File: config.mk
export PLATFORM = asap7
export DESIGN_NAME = program_loader
export DESIGN_NICKNAME = d
export VERILOG_FILES = /design/src/rtl/program_loader_pkg.sv /design/src/rtl/loader_timeout_counter.sv /design/src/rtl/program_loader.sv
export SDC_FILE = /design/constraint.sdc
export NUM_CORES = 1
export LEC_CHECK = 0
export ABC_AREA = 1
export BUFFER_PORTS_ARGS = -buffer_cell BUFx2_ASAP7_75t_R
export CORE_ASPECT_RATIO = 0.7
export CORE_UTILIZATION = 50
export CORNER = TC
export CTS_CLUSTER_SIZE = 8
export DETAILED_ROUTE_END_ITERATION = 8
export PLACE_DENSITY = 0.74
export SLEW_MARGIN = 15
export SYNTH_ARGS = -nofsm -noshare
export SYNTH_HDL_FRONTEND = slang
export SYNTH_SLANG_ARGS = --single-unit
File: constraint.sdc
# times in ps, capacitances in fF
create_clock -name i_clock -period 300 [get_ports i_clock]
set_input_delay 15 -clock i_clock [delete_from_list [all_inputs] [get_ports i_clock]]
set_output_delay 15 -clock i_clock [all_outputs]
set_load 0.5 [all_outputs]
File: src/rtl/program_loader_pkg.sv
// Shared definitions for the program loader: halt word, FSM states, error codes.
package program_loader_pkg;

    localparam logic [31:0] HALT_WORD = 32'hFFFF_FFFF;

    typedef enum logic [2:0] {
        ST_IDLE  = 3'd0,
        ST_CLEAR = 3'd1,
        ST_LOAD  = 3'd2,
        ST_DONE  = 3'd3,
        ST_ERROR = 3'd4
    } state_t;

    typedef enum logic [1:0] {
        ERR_NONE     = 2'b00,
        ERR_OVERFLOW = 2'b01,
        ERR_TIMEOUT  = 2'b10
    } err_t;

    // A load ends only when a whole, word-aligned halt word has been assembled.
    function automatic logic halt_boundary(input logic [1:0] new_count_lsbs,
                                           input logic [31:0] assembled);
        return (new_count_lsbs == 2'b00) && (assembled == HALT_WORD);
    endfunction

endpackage

File: src/rtl/loader_timeout_counter.sv
// Idle-cycle counter for the loader; expires after TIMEOUT_CYCLES cycles with no byte.
// Present only when LOADER_TIMEOUT_EN is defined, matching its sole instantiation.
`ifdef LOADER_TIMEOUT_EN
module loader_timeout_counter #(
    parameter int TIMEOUT_CYCLES = 1024
) (
    input  logic i_clock,
    input  logic i_reset,
    input  logic i_clear,
    input  logic i_enable,
    output logic o_expired
);

    localparam int NB_TIMER = $clog2(TIMEOUT_CYCLES) + 1;

    logic [NB_TIMER-1:0] idle_count;

    always_ff @(posedge i_clock) begin
        if (i_reset || i_clear) begin
            idle_count <= '0;
        end else if (i_enable && !o_expired) begin
            idle_count <= idle_count + NB_TIMER'(1);
        end
    end

    // Flags the cycle that would be the TIMEOUT_CYCLES-th idle one, so the FSM leaves on that edge.
    assign o_expired = i_enable && (idle_count == NB_TIMER'(TIMEOUT_CYCLES - 1));

endmodule
`endif

File: src/rtl/program_loader.sv
// Loads a program byte stream into instruction memory until a word-aligned halt word; optional idle timeout under LOADER_TIMEOUT_EN.
// Each accepted byte appears as a write strobe one cycle later; no backpressure, bytes arriving outside LOAD are dropped.
module program_loader
    import program_loader_pkg::*;
#(
    parameter int NB_BYTE          = 8,
    parameter int NB_DATA          = 32,
    parameter int N_INSTRUCTIONS   = 32,
    parameter int N_BYTE_REGISTERS = N_INSTRUCTIONS * 4,
    parameter int NB_COUNT         = $clog2(N_BYTE_REGISTERS) + 1,
    parameter int TIMEOUT_CYCLES   = 1024
) (
    input  logic                i_clock,
    input  logic                i_reset,
    input  logic                i_start,
    input  logic [NB_BYTE-1:0]  i_rx_data,
    input  logic                i_rx_valid,
    output logic                o_mem_reset,
    output logic [NB_BYTE-1:0]  o_mem_write_data,
    output logic                o_mem_write_enable,
    output logic                o_busy,
    output logic                o_load_done,
    output logic                o_error,
    output logic [1:0]          o_error_code,
    output logic [NB_COUNT-1:0] o_byte_count
);

    localparam logic [NB_COUNT-1:0] COUNT_MAX = NB_COUNT'(N_BYTE_REGISTERS);

    state_t              state;
    logic [NB_DATA-1:0]  word;
    logic [NB_DATA-1:0]  word_next;
    logic [NB_COUNT-1:0] count_next;
    logic                timed_out;

    assign word_next  = {word[NB_DATA-NB_BYTE-1:0], i_rx_data};
    assign count_next = o_byte_count + NB_COUNT'(1);

`ifdef LOADER_TIMEOUT_EN
    logic timer_clear;
    logic timer_enable;

    // Leaving LOAD keeps the counter cleared, so every entry into LOAD starts from zero.
    assign timer_clear  = (state != ST_LOAD) || i_rx_valid;
    assign timer_enable = (state == ST_LOAD);

    loader_timeout_counter #(
        .TIMEOUT_CYCLES(TIMEOUT_CYCLES)
    ) u_timeout (
        .i_clock  (i_clock),
        .i_reset  (i_reset),
        .i_clear  (timer_clear),
        .i_enable (timer_enable),
        .o_expired(timed_out)
    );
`else
    logic unused_timeout;

    assign unused_timeout = ^TIMEOUT_CYCLES;
    assign timed_out      = 1'b0;
`endif

    always_ff @(posedge i_clock) begin
        if (i_reset) begin
            state              <= ST_IDLE;
            word               <= '0;
            o_mem_reset        <= 1'b0;
            o_mem_write_data   <= '0;
            o_mem_write_enable <= 1'b0;
            o_busy             <= 1'b0;
            o_load_done        <= 1'b0;
            o_error            <= 1'b0;
            o_error_code       <= ERR_NONE;
            o_byte_count       <= '0;
        end else begin
            o_mem_reset        <= 1'b0;
            o_mem_write_enable <= 1'b0;
            case (state)
                ST_IDLE, ST_DONE, ST_ERROR: begin
                    if (i_start) begin
                        state        <= ST_CLEAR;
                        o_mem_reset  <= 1'b1;
                        o_busy       <= 1'b1;
                        o_load_done  <= 1'b0;
                        o_error      <= 1'b0;
                        o_error_code <= ERR_NONE;
                        o_byte_count <= '0;
                        word         <= '0;
                    end
                end
                ST_CLEAR: begin
                    state <= ST_LOAD;
                end
                ST_LOAD: begin
                    if (i_rx_valid) begin
                        if (o_byte_count == COUNT_MAX) begin
                            state        <= ST_ERROR;
                            o_busy       <= 1'b0;
                            o_error      <= 1'b1;
                            o_error_code <= ERR_OVERFLOW;
                        end else begin
                            o_mem_write_enable <= 1'b1;
                            o_mem_write_data   <= i_rx_data;
                            o_byte_count       <= count_next;
                            word               <= word_next;
                            // The halt byte is still written; DONE shows alongside its strobe.
                            if (halt_boundary(count_next[1:0], word_next)) begin
                                state       <= ST_DONE;
                                o_busy      <= 1'b0;
                                o_load_done <= 1'b1;
                            end
                        end
                    end else if (timed_out) begin
                        state        <= ST_ERROR;
                        o_busy       <= 1'b0;
                        o_error      <= 1'b1;
                        o_error_code <= ERR_TIMEOUT;
                    end
                end
                default: begin
                    state <= ST_IDLE;
                end
            endcase
        end
    end

endmodule

======== After elaboration in Yosys (flattened, before gate mapping) ========
Index checks and enable logic that the tools add are counted.
word-level totals
  bits in registers ....................... 50
  logic and storage cells ................. 72
  output and inout bits ................... 23
  bits of input ports ..................... 12
operators by class
  add/sub/neg operators ................... 1
  equality and inequality tests ........... 12
  bitwise gates (word level) .............. 4
  muxes and demuxes ....................... 32
  reductions and logical operators ........ 13
operators by type and width
  kind                    number
  $mux W24                3
  $pmux W24 S2            1
  $eq A32 B32 Y1 const B  1
  $mux W8                 3
  $pmux W8 S2             1
  $mux W1                 12
  $mux W3                 4
  $reduce_and A4 Y1       3
  $ne A2 B2 Y1 const B    5
  $pmux W3 S3             1
  $add A8 B1 Y8 const B   1
  $eq A8 B8 Y1 const B    1
  $eq A3 B2 Y1 const B    2
  $mux W2                 3
  $pmux W1 S2             3
  $reduce_and A3 Y1       2
  $reduce_or A3 Y1        2
  $reduce_and A5 Y1       1
  $not A1 Y1              4
  $pmux W2 S2             1
  $eq A3 B1 Y1 const B    1
  $eq A3 B3 Y1 const B    1
  $logic_not A3 Y1        1
  $ne A3 B3 Y1 const B    1
  other kinds (4)         4

======== Longest topological paths before layout ========
Gate-level depths: netlist of the first run.
  word-level depth ........................ 7
  depth in mapped cells ................... 10
  gate-level depth less buffers ........... 9

======== Worst setup path before layout of the first run ========
OpenSTA, ideal clock, no wires.
  path kind ............................... register to register
  from .................................... register o_byte_count[2]
  to ...................................... register o_byte_count[3]
  period minus slack after synthesis ...... 278.2 ps
  data required time ...................... 278.5 ps
  path buffers ............................ 1
  slack ................................... 21.8 ps
  library setup time ...................... 21.5 ps
  cell stages (with the launch flop) ...... 11
  data arrival time ....................... 256.7 ps
  cell sequence ........................... DFFHQNx1 INVx3 NOR2x1 NAND2x1 NOR2x2 NOR2x2 NOR2x2 NOR2x1 BUFx4f NAND2x1 AOI21x1
on the way
  cells in the longest elaborated chain, start to end .. 4
  elaborated cells between the ends (all ways) .. 7
  classes of those cells .................. add/sub: 1; eq/ne: 2; mux: 3; reduce/logical: 1
ends and longest elaborated chain
  what                    line                   source
  from (decl)             program_loader.sv:25   output logic [NB_COUNT-1:0] o_byte_count
  from (signal assigned)  program_loader.sv:104  o_byte_count <= count_next;
  $add A8 B1 Y8           program_loader.sv:37   assign count_next = o_byte_count + NB_COUNT'(1);
  $mux W8                 program_loader.sv:96   if (o_byte_count == COUNT_MAX) begin
  $mux W8                 program_loader.sv:95   if (i_rx_valid) begin
  $pmux W8 S2             program_loader.sv:78   case (state)
Parallel ways exist; a longest one is shown, timed or not. The select of a mux whose other input is x is not followed.
A chain may end at the register's enable or synchronous reset.

======== Worst setup path after layout of the first run ========
  from .................................... register state[0]
  to ...................................... register o_byte_count[2]
on the way
  cells in the longest elaborated chain, start to end .. 4
  elaborated cells between the ends (all ways) .. 11
  classes of those cells .................. eq/ne: 6; mux: 1; reduce/logical: 4
ends and longest elaborated chain
  what                                                          line                  source
  from (decl)                                                   program_loader.sv:30  state_t state;
  from (signal assigned)                                        program_loader.sv:65  state <= ST_IDLE;
  from (signal assigned)                                        program_loader.sv:81  state <= ST_CLEAR;
  from (signal assigned)                                        program_loader.sv:92  state <= ST_LOAD;
  $eq A3 B2 Y1, or another cell as far along                    program_loader.sv:78
  $reduce_or A3 Y1                                              program_loader.sv:78
  $ne A2 B2 Y1 (no line) or $reduce_bool A2 Y1 (tied branches)  --
  $reduce_and A4 Y1 (no line)                                   --
Parallel ways exist; a longest one is shown, timed or not.

==> results of run 1 <==
## sequential cells by signal (all words and copies together) (netlist names)
signal,count
o_busy,1
o_byte_count,8
o_error_code,1
o_load_done,1
o_mem_reset,1
o_mem_write_data,8
o_mem_write_enable,1
state,3
word,24
## cells by family after synthesis
logic type                after synthesis  share of synthesized area, %
xor gates and xnor gates                3                          1.19
AOI/OAI and AO/OA                      94                          27.0
DFF                                    48                          34.6
buffers and inverters                  88                          11.3
other                                   1                         0.108
and+or+nand+nor                       110                          25.8
## layout by cell type, fill, tap and decap left out, types with 2 or more instances in the layout
master and instances:
AND2x2 11, AOI21x1 49, NAND2x1 35, DFFHQNx1 48, NOR2x2 4, AO21x1 2
INVx1 66, BUFx4 5, BUFx2 45, NOR2x1 24, AND3x1 4, XOR2x2 3
BUFx3 5, OA21x2 2, INVx3 2, OR3x1 23, BUFx6f 8, NAND3x1 6
OAI21x1 40
## where the power goes
part | internal, W | leakage [nW] | switching [W]
Combinational | 0.0000971 | 28.6 | 0.000209
Clock | 0.0000429 | 0.870 | 0.0000594
Sequential | 0.000218 | 10.6 | 0.0000130
Total | 0.000358 | 40.0 | 0.000281
## path summary, 6_finish.rpt
check                                  from               to  slack [ps]
worst max-delay path               state[0]  o_byte_count[2]          16
worst max register to register     state[0]  o_byte_count[2]          16
worst min-delay path                i_reset          word[2]           8
worst min register to register  o_load_done      o_load_done          54
## critical path: stages (launching register included)
cell,delay [ps]
DFFHQNx1,67
INVx1,22
NAND2x1,20
OA21x2,28
NAND2x1,12
INVx1,23
NOR2x2,20
BUFx6f,27
OR3x1,34
AOI21x1,12
## synthesized netlist by cell type (all sizes together), types with 2 or more instances
master and n:
NAND3 6, NAND2 36, AO21 2, OA21 2, AND3 4, AND2 11
OAI21 40, OR3 23, BUF 19, XOR2 3, NOR2 28, AOI21 49
DFFHQN 48, INV 69
## through the flow
| step | cells | setup WS (ps) | hold slack (ps) | power (W) | util, % |
|---|---|---|---|---|---|
| after global routing | 443 | 4.75 | 8.72 | 0.000661 | 59.1 |
| after floorplan | 344 | 21.8 | 30.8 | 0.000481 | - |
| after global placement | 425 | 19.8 | 53.7 | 0.000542 | 57.2 |
| final | 443 | 16.3 | 8.26 | 0.000639 | 59.1 |
| after detailed placement | 425 | 20.0 | 54.2 | 0.000544 | 57.2 |
| after CTS | 443 | 18.0 | 8.17 | 0.000642 | 59.1 |
## final cells by class
type                            count  area [µm²]
Multi-Input combinational cell    207        21.9
Tie cell                            1      0.0437
Clock buffer                        8       0.773
Timing Repair Buffer               56        4.74
Inverter                           69        3.09
Sequential cell                    48        14.0
Fill cell                         452        31.9
Tap cell                           54        1.57
## what timing repair did
action	CTS	global route
endpoints found under the setup margin	0	0
hold endpoints to repair	18	0
setup buffers	0	0
hold buffers	10	0
gates resized for setup	0	0
## per-layer routing
layer / vias up / global-route usage [%] / share of wire, %
M7: - / 0 / 0
M6: 0 / 0 / 0
M5: 0 / 1.79 / 2.1
M4: 22 / 3.16 / 10
M3: 137 / 13.5 / 44
M2: 1465 / 18.9 / 44
M1: 1160 / - / -
==> impl_metrics.json, run 1 <==
{
  "wl_per_cell_um": 1.59,
  "place_hpwl_um": 542,
  "setup_viol": 0,
  "die_w_um": 12.8,
  "drt-initial-drc-count": 38,
  "crit_path_end_kind": "register",
  "dr_total_vias": 2784,
  "portBuffers": 33,
  "synthTopCellsByArea": "DFFHQNx1 35%, AOI21x1 14%, OAI21x1 12%, NAND2x1 7.6%, INVx1 7.1%",
  "viasPerCell": 6.28,
  "die-area_um2": 122,
  "worstMarginPinSlew_ps": 135,
  "yosys.cell_types.count": 24,
  "grt_max_degree": 26,
  "cts_num_sinks": 48,
  "slew_headroom_pct": 57.9,
  "ys_async_sr_fraction_pct": 0,
  "cts_buffer_depth": 2,
  "start_util_pct": 51.9,
  "yosysSeqAreaShare_pct": 34.6,
  "yosysTopAreaCell": "DFFHQNx1",
  "ir_worst_vdd_v": 0.00669,
  "crit_type": "reg -> reg",
  "hold-path-cell-count": 2,
  "fin_nets": 400,
  "core_um2": 77.9,
  "synth_top_area_share_pct": 34.6,
  "grt_pass1_wl_mm": 1.19,
  "drt-m2-wl_um": 308,
  "io_pins": 35,
  "path_max_fanout": 11,
  "routed_wl_um": 703,
  "ys_ff_latch": 48,
  "period_needed_ps": 284,
  "power.density_mw_per_mm2": 13900,
  "clkTransAtPathRegs_ps": 26,
  "hold_class": "in -> reg",
  "syn2layout_area_growth_pct": 13.8,
  "yosys_warnings": 1,
  "grt_usage_pct": 7.65,
  "synth.avg_cell_area_um2": 0.118,
  "ff2ff_path_depth": 9,
  "grt_setup_unrepaired": "no",
  "antenna_left": 0,
  "design_area_um2": 46.1,
  "place_congestion": 0.550,
  "grt_pass1_vias": 2587,
  "fin_skew_ps": 3.52,
  "arrival_ps": 328,
  "antenna_cells": 0,
  "cts_made_buffers": 5,
  "m4_length_um": 72,
  "drc": 0,
  "drv_slew": 0,
  "synth_fp_nets": 356,
  "row_count": 27,
  "drive_above_1_share_pct": 22.6,
  "htree_num_levels": 2,
  "startpoint_type": "register",
  "syn_inst": 344,
  "leakage_nw": 40.0,
  "routed-wl-m3_um": 307,
  "fmaxAchievable_mhz": 3530,
  "ys.flop_type": "DFFHQNx1",
  "cts_tree": "built",
  "firstDrtPassIters": 2,
  "clkLatencyLatePin_ps": 58,
  "netlist_area_um2": 40.5,
  "die_y_um": 9.53,
  "status": "finished, final reports clean",
  "setup_tns_ps": 0,
  "cts_root_buf": "BUFx4",
  "grt.overflow.total": 0,
  "maxCapViolations": 0,
  "hold_viol": 0,
  "min_period_over_period_pct": 94.6,
  "required_ps": 345,
  "dpl_cell_area_um2": 44.6
}
(Power assumes the default switching activity.)
==> inputs of run 2 (changes only) <==
--- a/config.mk
+++ b/config.mk
@@ -8,11 +8,11 @@
 export ABC_AREA = 1
 export BUFFER_PORTS_ARGS = -buffer_cell BUFx2_ASAP7_75t_R
 export CORE_ASPECT_RATIO = 0.7
-export CORE_UTILIZATION = 50
+export CORE_UTILIZATION = 59
 export CORNER = TC
 export CTS_CLUSTER_SIZE = 8
 export DETAILED_ROUTE_END_ITERATION = 8
-export PLACE_DENSITY = 0.74
+export PLACE_DENSITY = 0.85
 export SLEW_MARGIN = 15
 export SYNTH_ARGS = -nofsm -noshare
 export SYNTH_HDL_FRONTEND = slang
==> impl_metrics.json, run 2 (synthesis gave the netlist of run 1 again) <==
{
  "crit_path_end_kind": "register",
  "clkTransAtPathRegs_ps": 41,
  "cpPeakStageDelay_ps": 76,
  "m4_length_um": 92,
  "viasPerCell": 6.33,
  "largest_register": "word",
  "crit_end": "o_mem_write_data[4]",
  "hold_viol": 0,
  "grt_pass1_vias": 2680,
  "die-area_um2": 106,
  "drt-initial-drc-count": 64,
  "power.density_mw_per_mm2": 13700,
  "top_regs": "word (24), o_byte_count (8), o_mem_write_data (8)",
  "place_hpwl_um": 548,
  "critPathTopFamily": "simple AND/OR/NAND/NOR gates",
  "fin_skew_ps": 5.21,
  "cp_slowest_cell": "DFFHQNx1",
  "cts_tree": "built",
  "drv_slew": 0,
  "maxCapViolations": 0,
  "antenna_left": 0,
  "leakage_nw": 40.7,
  "hold_class": "in -> reg",
  "slew_headroom_pct": 68.2,
  "min_period_over_period_pct": 96.9,
  "routed_wl_um": 719,
  "cts_root_buf": "BUFx2",
  "row_count": 25,
  "arrival_ps": 337,
  "cts_buffer_depth": 2,
  "ff2ff_setup_slack_ps": 9,
  "firstDrtPassIters": 4,
  "status": "finished, final reports clean",
  "htree_num_levels": 2,
  "largest_register_ffs": 24,
  "io_pins": 35,
  "cp-startpoint": "o_byte_count[2]",
  "setup_viol": 0,
  "die_w_um": 11.9,
  "core_um2": 66.3,
  "final_common_cell": "INVx1",
  "required_ps": 346,
  "crit_type": "reg -> reg",
  "grt_usage_pct": 9.04,
  "period_needed_ps": 291,
  "syn2layout_area_growth_pct": 14.4,
  "die_y_um": 8.93,
  "path_depth": 8,
  "grt_setup_unrepaired": "no",
  "fmaxAchievable_mhz": 3440,
  "start_util_pct": 61.0,
  "drt-m2-wl_um": 286,
  "place_congestion": 0.531,
  "ir_worst_vdd_v": 0.00570,
  "cts_num_sinks": 48,
  "startpoint_type": "register",
  "setup_tns_ps": 0,
  "r2r-end": "o_mem_write_data[4]",
  "wl_per_cell_um": 1.62,
  "clkLatencyLatePin_ps": 57,
  "cts_made_buffers": 5,
  "r2r_start": "o_byte_count[2]",
  "dr_total_vias": 2819,
  "fillCellCount": 343,
  "path_max_fanout": 23,
  "grt_pass1_wl_mm": 1.22,
  "drc": 0,
  "path_buf_inv": 3,
  "worstMarginPinSlew_ps": 102,
  "portBuffers": 33,
  "fin_nets": 407,
  "grt_max_degree": 31,
  "grt.overflow.total": 0,
  "hold_ws_ps": 8.34,
  "drive_above_1_share_pct": 24.1,
  "layout_common_cells": "65 x INVx1, 52 x BUFx2, 49 x AOI21x1",
  "ff2ff_path_depth": 8,
  "routed-wl-m3_um": 324,
  "antenna_cells": 0,
  "cp_cell_sequence": "INVx3 -> NOR2x1 -> NAND2x1 -> NOR2x2 -> BUFx3 -> OR3x1 -> AOI21x1 -> BUFx2"
}
-- run 2: cell count changes in the layout (fill, tap and decap cells not counted), sizes merged --
cell	before	now
BUF	64	70
-- run 2: layout make-up --
cell class | count | area (µm²) | share of cell area, %
multi-input combinational | 207 | 21.9 | 47.2
sequential | 48 | 14.0 | 30.2
timing repair buffer | 63 | 5.22 | 11.3
inverter | 69 | 3.11 | 6.70
tap | 50 | 1.46 | 3.15
clock buffer | 7 | 0.642 | 1.38
tie | 1 | 0.0437 | 0.0944
-- run 2: through the flow --
stage	cell area, µm²	total power (W)	utilization [%]	cells	setup WS [ps]
2_1_floorplan	40.5	0.000481	-	344	21.8
3_3_place_gp	44.3	0.000533	66.8	421	15.5
6_report	46.3	0.000636	69.8	445	9.35
3_5_place_dp	44.3	0.000536	66.8	421	9.69
4_1_cts	45.9	0.000623	69.2	441	2.97
5_1_grt	46.3	0.000656	69.8	445	0.538
-- run 2: timing repair --
action                                  in CTS  in global routing
resized for setup                            0                  2
hold buffers                                13                  0
endpoints found under the setup margin       0                 33
hold endpoints to repair                    26                  0
setup buffers                                0                  4
-- run 2: routing by layer --
layer / vias up / GRT usage, % / share of wire, %
M1: 1173 / - / -
M2: 1454 / 22.4 / 40
M3: 170 / 16.3 / 45
M4: 22 / 3.34 / 13
M5: 0 / 2.11 / 2.1
M6: 0 / 0 / 0
M7: - / 0 / 0
-- run 2: worst min path at each step --
| stage | start | end | slack, ps | depth (start not counted) |
|---|---|---|---|---|
| floorplan | i_start | o_mem_reset | 31 | 2 |
| global placement | o_error_code[0] | o_error_code[0] | 54 | 1 |
| detailed placement | o_error_code[0] | o_error_code[0] | 54 | 1 |
| CTS | i_start | o_mem_reset | 8 | 4 |
| global route | i_start | o_busy | 7 | 4 |
| finish | i_start | o_mem_reset | 8 | 4 |
-- run 2: worst register-to-register path, stage delays in order, from the launching register on --
cell,delay (ps)
DFFHQNx1,76
INVx3,26
NOR2x1,17
NAND2x1,20
NOR2x2,18
BUFx3,39
OR3x1,48
AOI21x1,15
BUFx2,23
-- run 2: power by group --
group / internal (W) / switching (W)
combinational: 0.000103 / 0.000211
clock: 0.0000343 / 0.0000580
sequential: 0.000217 / 0.0000124
==> inputs of run 3 (changes only) <==
--- a/config.mk
+++ b/config.mk
@@ -12,7 +12,7 @@
 export CORNER = TC
 export CTS_CLUSTER_SIZE = 8
 export DETAILED_ROUTE_END_ITERATION = 8
-export PLACE_DENSITY = 0.85
+export PLACE_DENSITY_LB_ADDON = 0.08
 export SLEW_MARGIN = 15
 export SYNTH_ARGS = -nofsm -noshare
 export SYNTH_HDL_FRONTEND = slang
==> impl_metrics.json, run 3 (synthesis gave the netlist of run 1 again) <==
{
  "status": "finished, final reports clean",
  "leakage_nw": 42.3,
  "setup_tns_ps": 0,
  "grt.overflow.total": 0,
  "io_pins": 35,
  "portBuffers": 33,
  "ff2ff_setup_slack_ps": 14,
  "wl_per_cell_um": 1.56,
  "layout_common_cells": "66 x INVx1, 51 x BUFx2, 49 x AOI21x1",
  "largest_register": "word",
  "cts_buffer_depth": 2,
  "slew_headroom_pct": 74.0,
  "required_ps": 343,
  "grt_pass1_vias": 2596,
  "grt_pass1_wl_mm": 1.17,
  "design_area_um2": 47.3,
  "firstDrtPassIters": 4,
  "cts_root_buf": "BUFx2",
  "htree_num_levels": 2,
  "hold_viol": 0,
  "p_total_w": 0.000714,
  "min_period_over_period_pct": 95.5,
  "fin_skew_ps": 6.80,
  "arrival_ps": 329,
  "cts_tree": "built",
  "crit_path_end_kind": "register",
  "row_count": 25,
  "cts_num_sinks": 48,
  "grt_setup_unrepaired": "no",
  "worstMarginPinSlew_ps": 83.1,
  "syn2layout_area_growth_pct": 16.9,
  "startpoint_type": "register",
  "ir_worst_vdd_v": 0.00756,
  "path_max_fanout": 6,
  "setup_viol": 0,
  "fillCellCount": 365,
  "drc": 0,
  "fin_nets": 409,
  "ff2ff_path_depth": 10,
  "clkTransAtPathRegs_ps": 49,
  "maxCapViolations": 0,
  "routed_wl_um": 701,
  "drt-initial-drc-count": 36,
  "clkLatencyLatePin_ps": 60,
  "antenna_left": 0,
  "dpl_cell_area_um2": 44.4,
  "place_congestion": 0.540,
  "largest_register_ffs": 24,
  "final_common_cell": "INVx1",
  "viasPerCell": 6.34,
  "core_um2": 66.3,
  "hold-path-cell-count": 4,
  "fmaxAchievable_mhz": 3490,
  "power.density_mw_per_mm2": 15100,
  "grt_max_degree": 36,
  "die_w_um": 11.9,
  "start_util_pct": 61.0,
  "period_needed_ps": 286,
  "die_y_um": 8.93,
  "drv_slew": 0,
  "min_from": "i_reset",
  "cts_made_buffers": 5,
  "die-area_um2": 106,
  "antenna_cells": 0,
  "top_regs": "word (24), o_byte_count (8), o_mem_write_data (8)",
  "place_hpwl_um": 522,
  "hold_class": "in -> reg",
  "drive_above_1_share_pct": 24.4,
  "r2r-end": "o_byte_count[4]",
  "finish.utilization_pct": 71.3,
  "r2r_start": "state[0]",
  "grt_usage_pct": 8.64,
  "worst_hold_path.endpoint": "o_mem_reset",
  "dr_total_vias": 2842,
  "crit_type": "reg -> reg"
}
## run 3: worst max-delay path: stages, from the launching register on
cell and delay, ps:
DFFHQNx1 72, INVx1 22, NAND2x1 19, OA21x2 27, NAND2x1 12, INVx1 21, NOR2x2 23, NOR2x1 17
BUFx3 29, NAND2x1 14, AOI21x1 13
## run 3: worst max-delay path by stage
| stage | from | end |
|---|---|---|
| 2_1_floorplan | o_byte_count[2] | o_byte_count[3] |
| 6_report | state[0] | o_byte_count[4] |
| 4_1_cts | state[1] | word[23] |
| 3_3_place_gp | state[1] | word[14] |
| 3_5_place_dp | state[1] | word[6] |
| 5_1_grt | state[0] | o_byte_count[4] |
## run 3: repair_timing
action | CTS | global route
setup buffers | 1 | 5
gates resized for setup | 0 | 1
pin swaps | 0 | 1
endpoints found under the setup margin | 24 | 30
hold endpoints to repair | 29 | 0
hold buffers | 13 | 0
## run 3: layer usage
| layer | global-route usage, % | vias up | part of all wire (%) | wire length (µm) |
|---|---|---|---|---|
| M6 | 0 | 0 | 0 | 0 |
| M7 | 0 | - | 0 | 0 |
| M1 | - | 1178 | - | - |
| M4 | 3.00 | 21 | 9.4 | 66 |
| M5 | 2.23 | 0 | 2.3 | 16 |
| M2 | 21.8 | 1508 | 43 | 304 |
| M3 | 15.2 | 135 | 45 | 314 |
## run 3: area by class of cell
class / count / area, µm² / area share (%)
multi-input combinational: 207 / 21.9 / 46.2
sequential: 48 / 14.0 / 29.6
timing repair buffer: 65 / 5.54 / 11.7
inverter: 69 / 3.09 / 6.53
tap: 50 / 1.46 / 3.08
clock buffer: 7 / 1.24 / 2.62
clock inverter: 1 / 0.102 / 0.216
tie: 1 / 0.0437 / 0.0924
## run 3: metrics by stage
stage / hold slack [ps] / setup slack [ps] / instances
2_1_floorplan: 30.8 / 21.8 / 344
3_3_place_gp: 52.4 / 11.9 / 421
3_5_place_dp: 53.6 / 6.88 / 421
4_1_cts: 0.250 / 1.11 / 443
5_1_grt: 0.00856 / 2.22 / 448
6_report: 1.94 / 13.6 / 448
## run 3: where the power goes
group	internal, W	total [W]	switching (W)
registers	0.000217	0.000229	0.0000117
clock network	0.0000853	0.000154	0.0000685
logic	0.000117	0.000332	0.000214
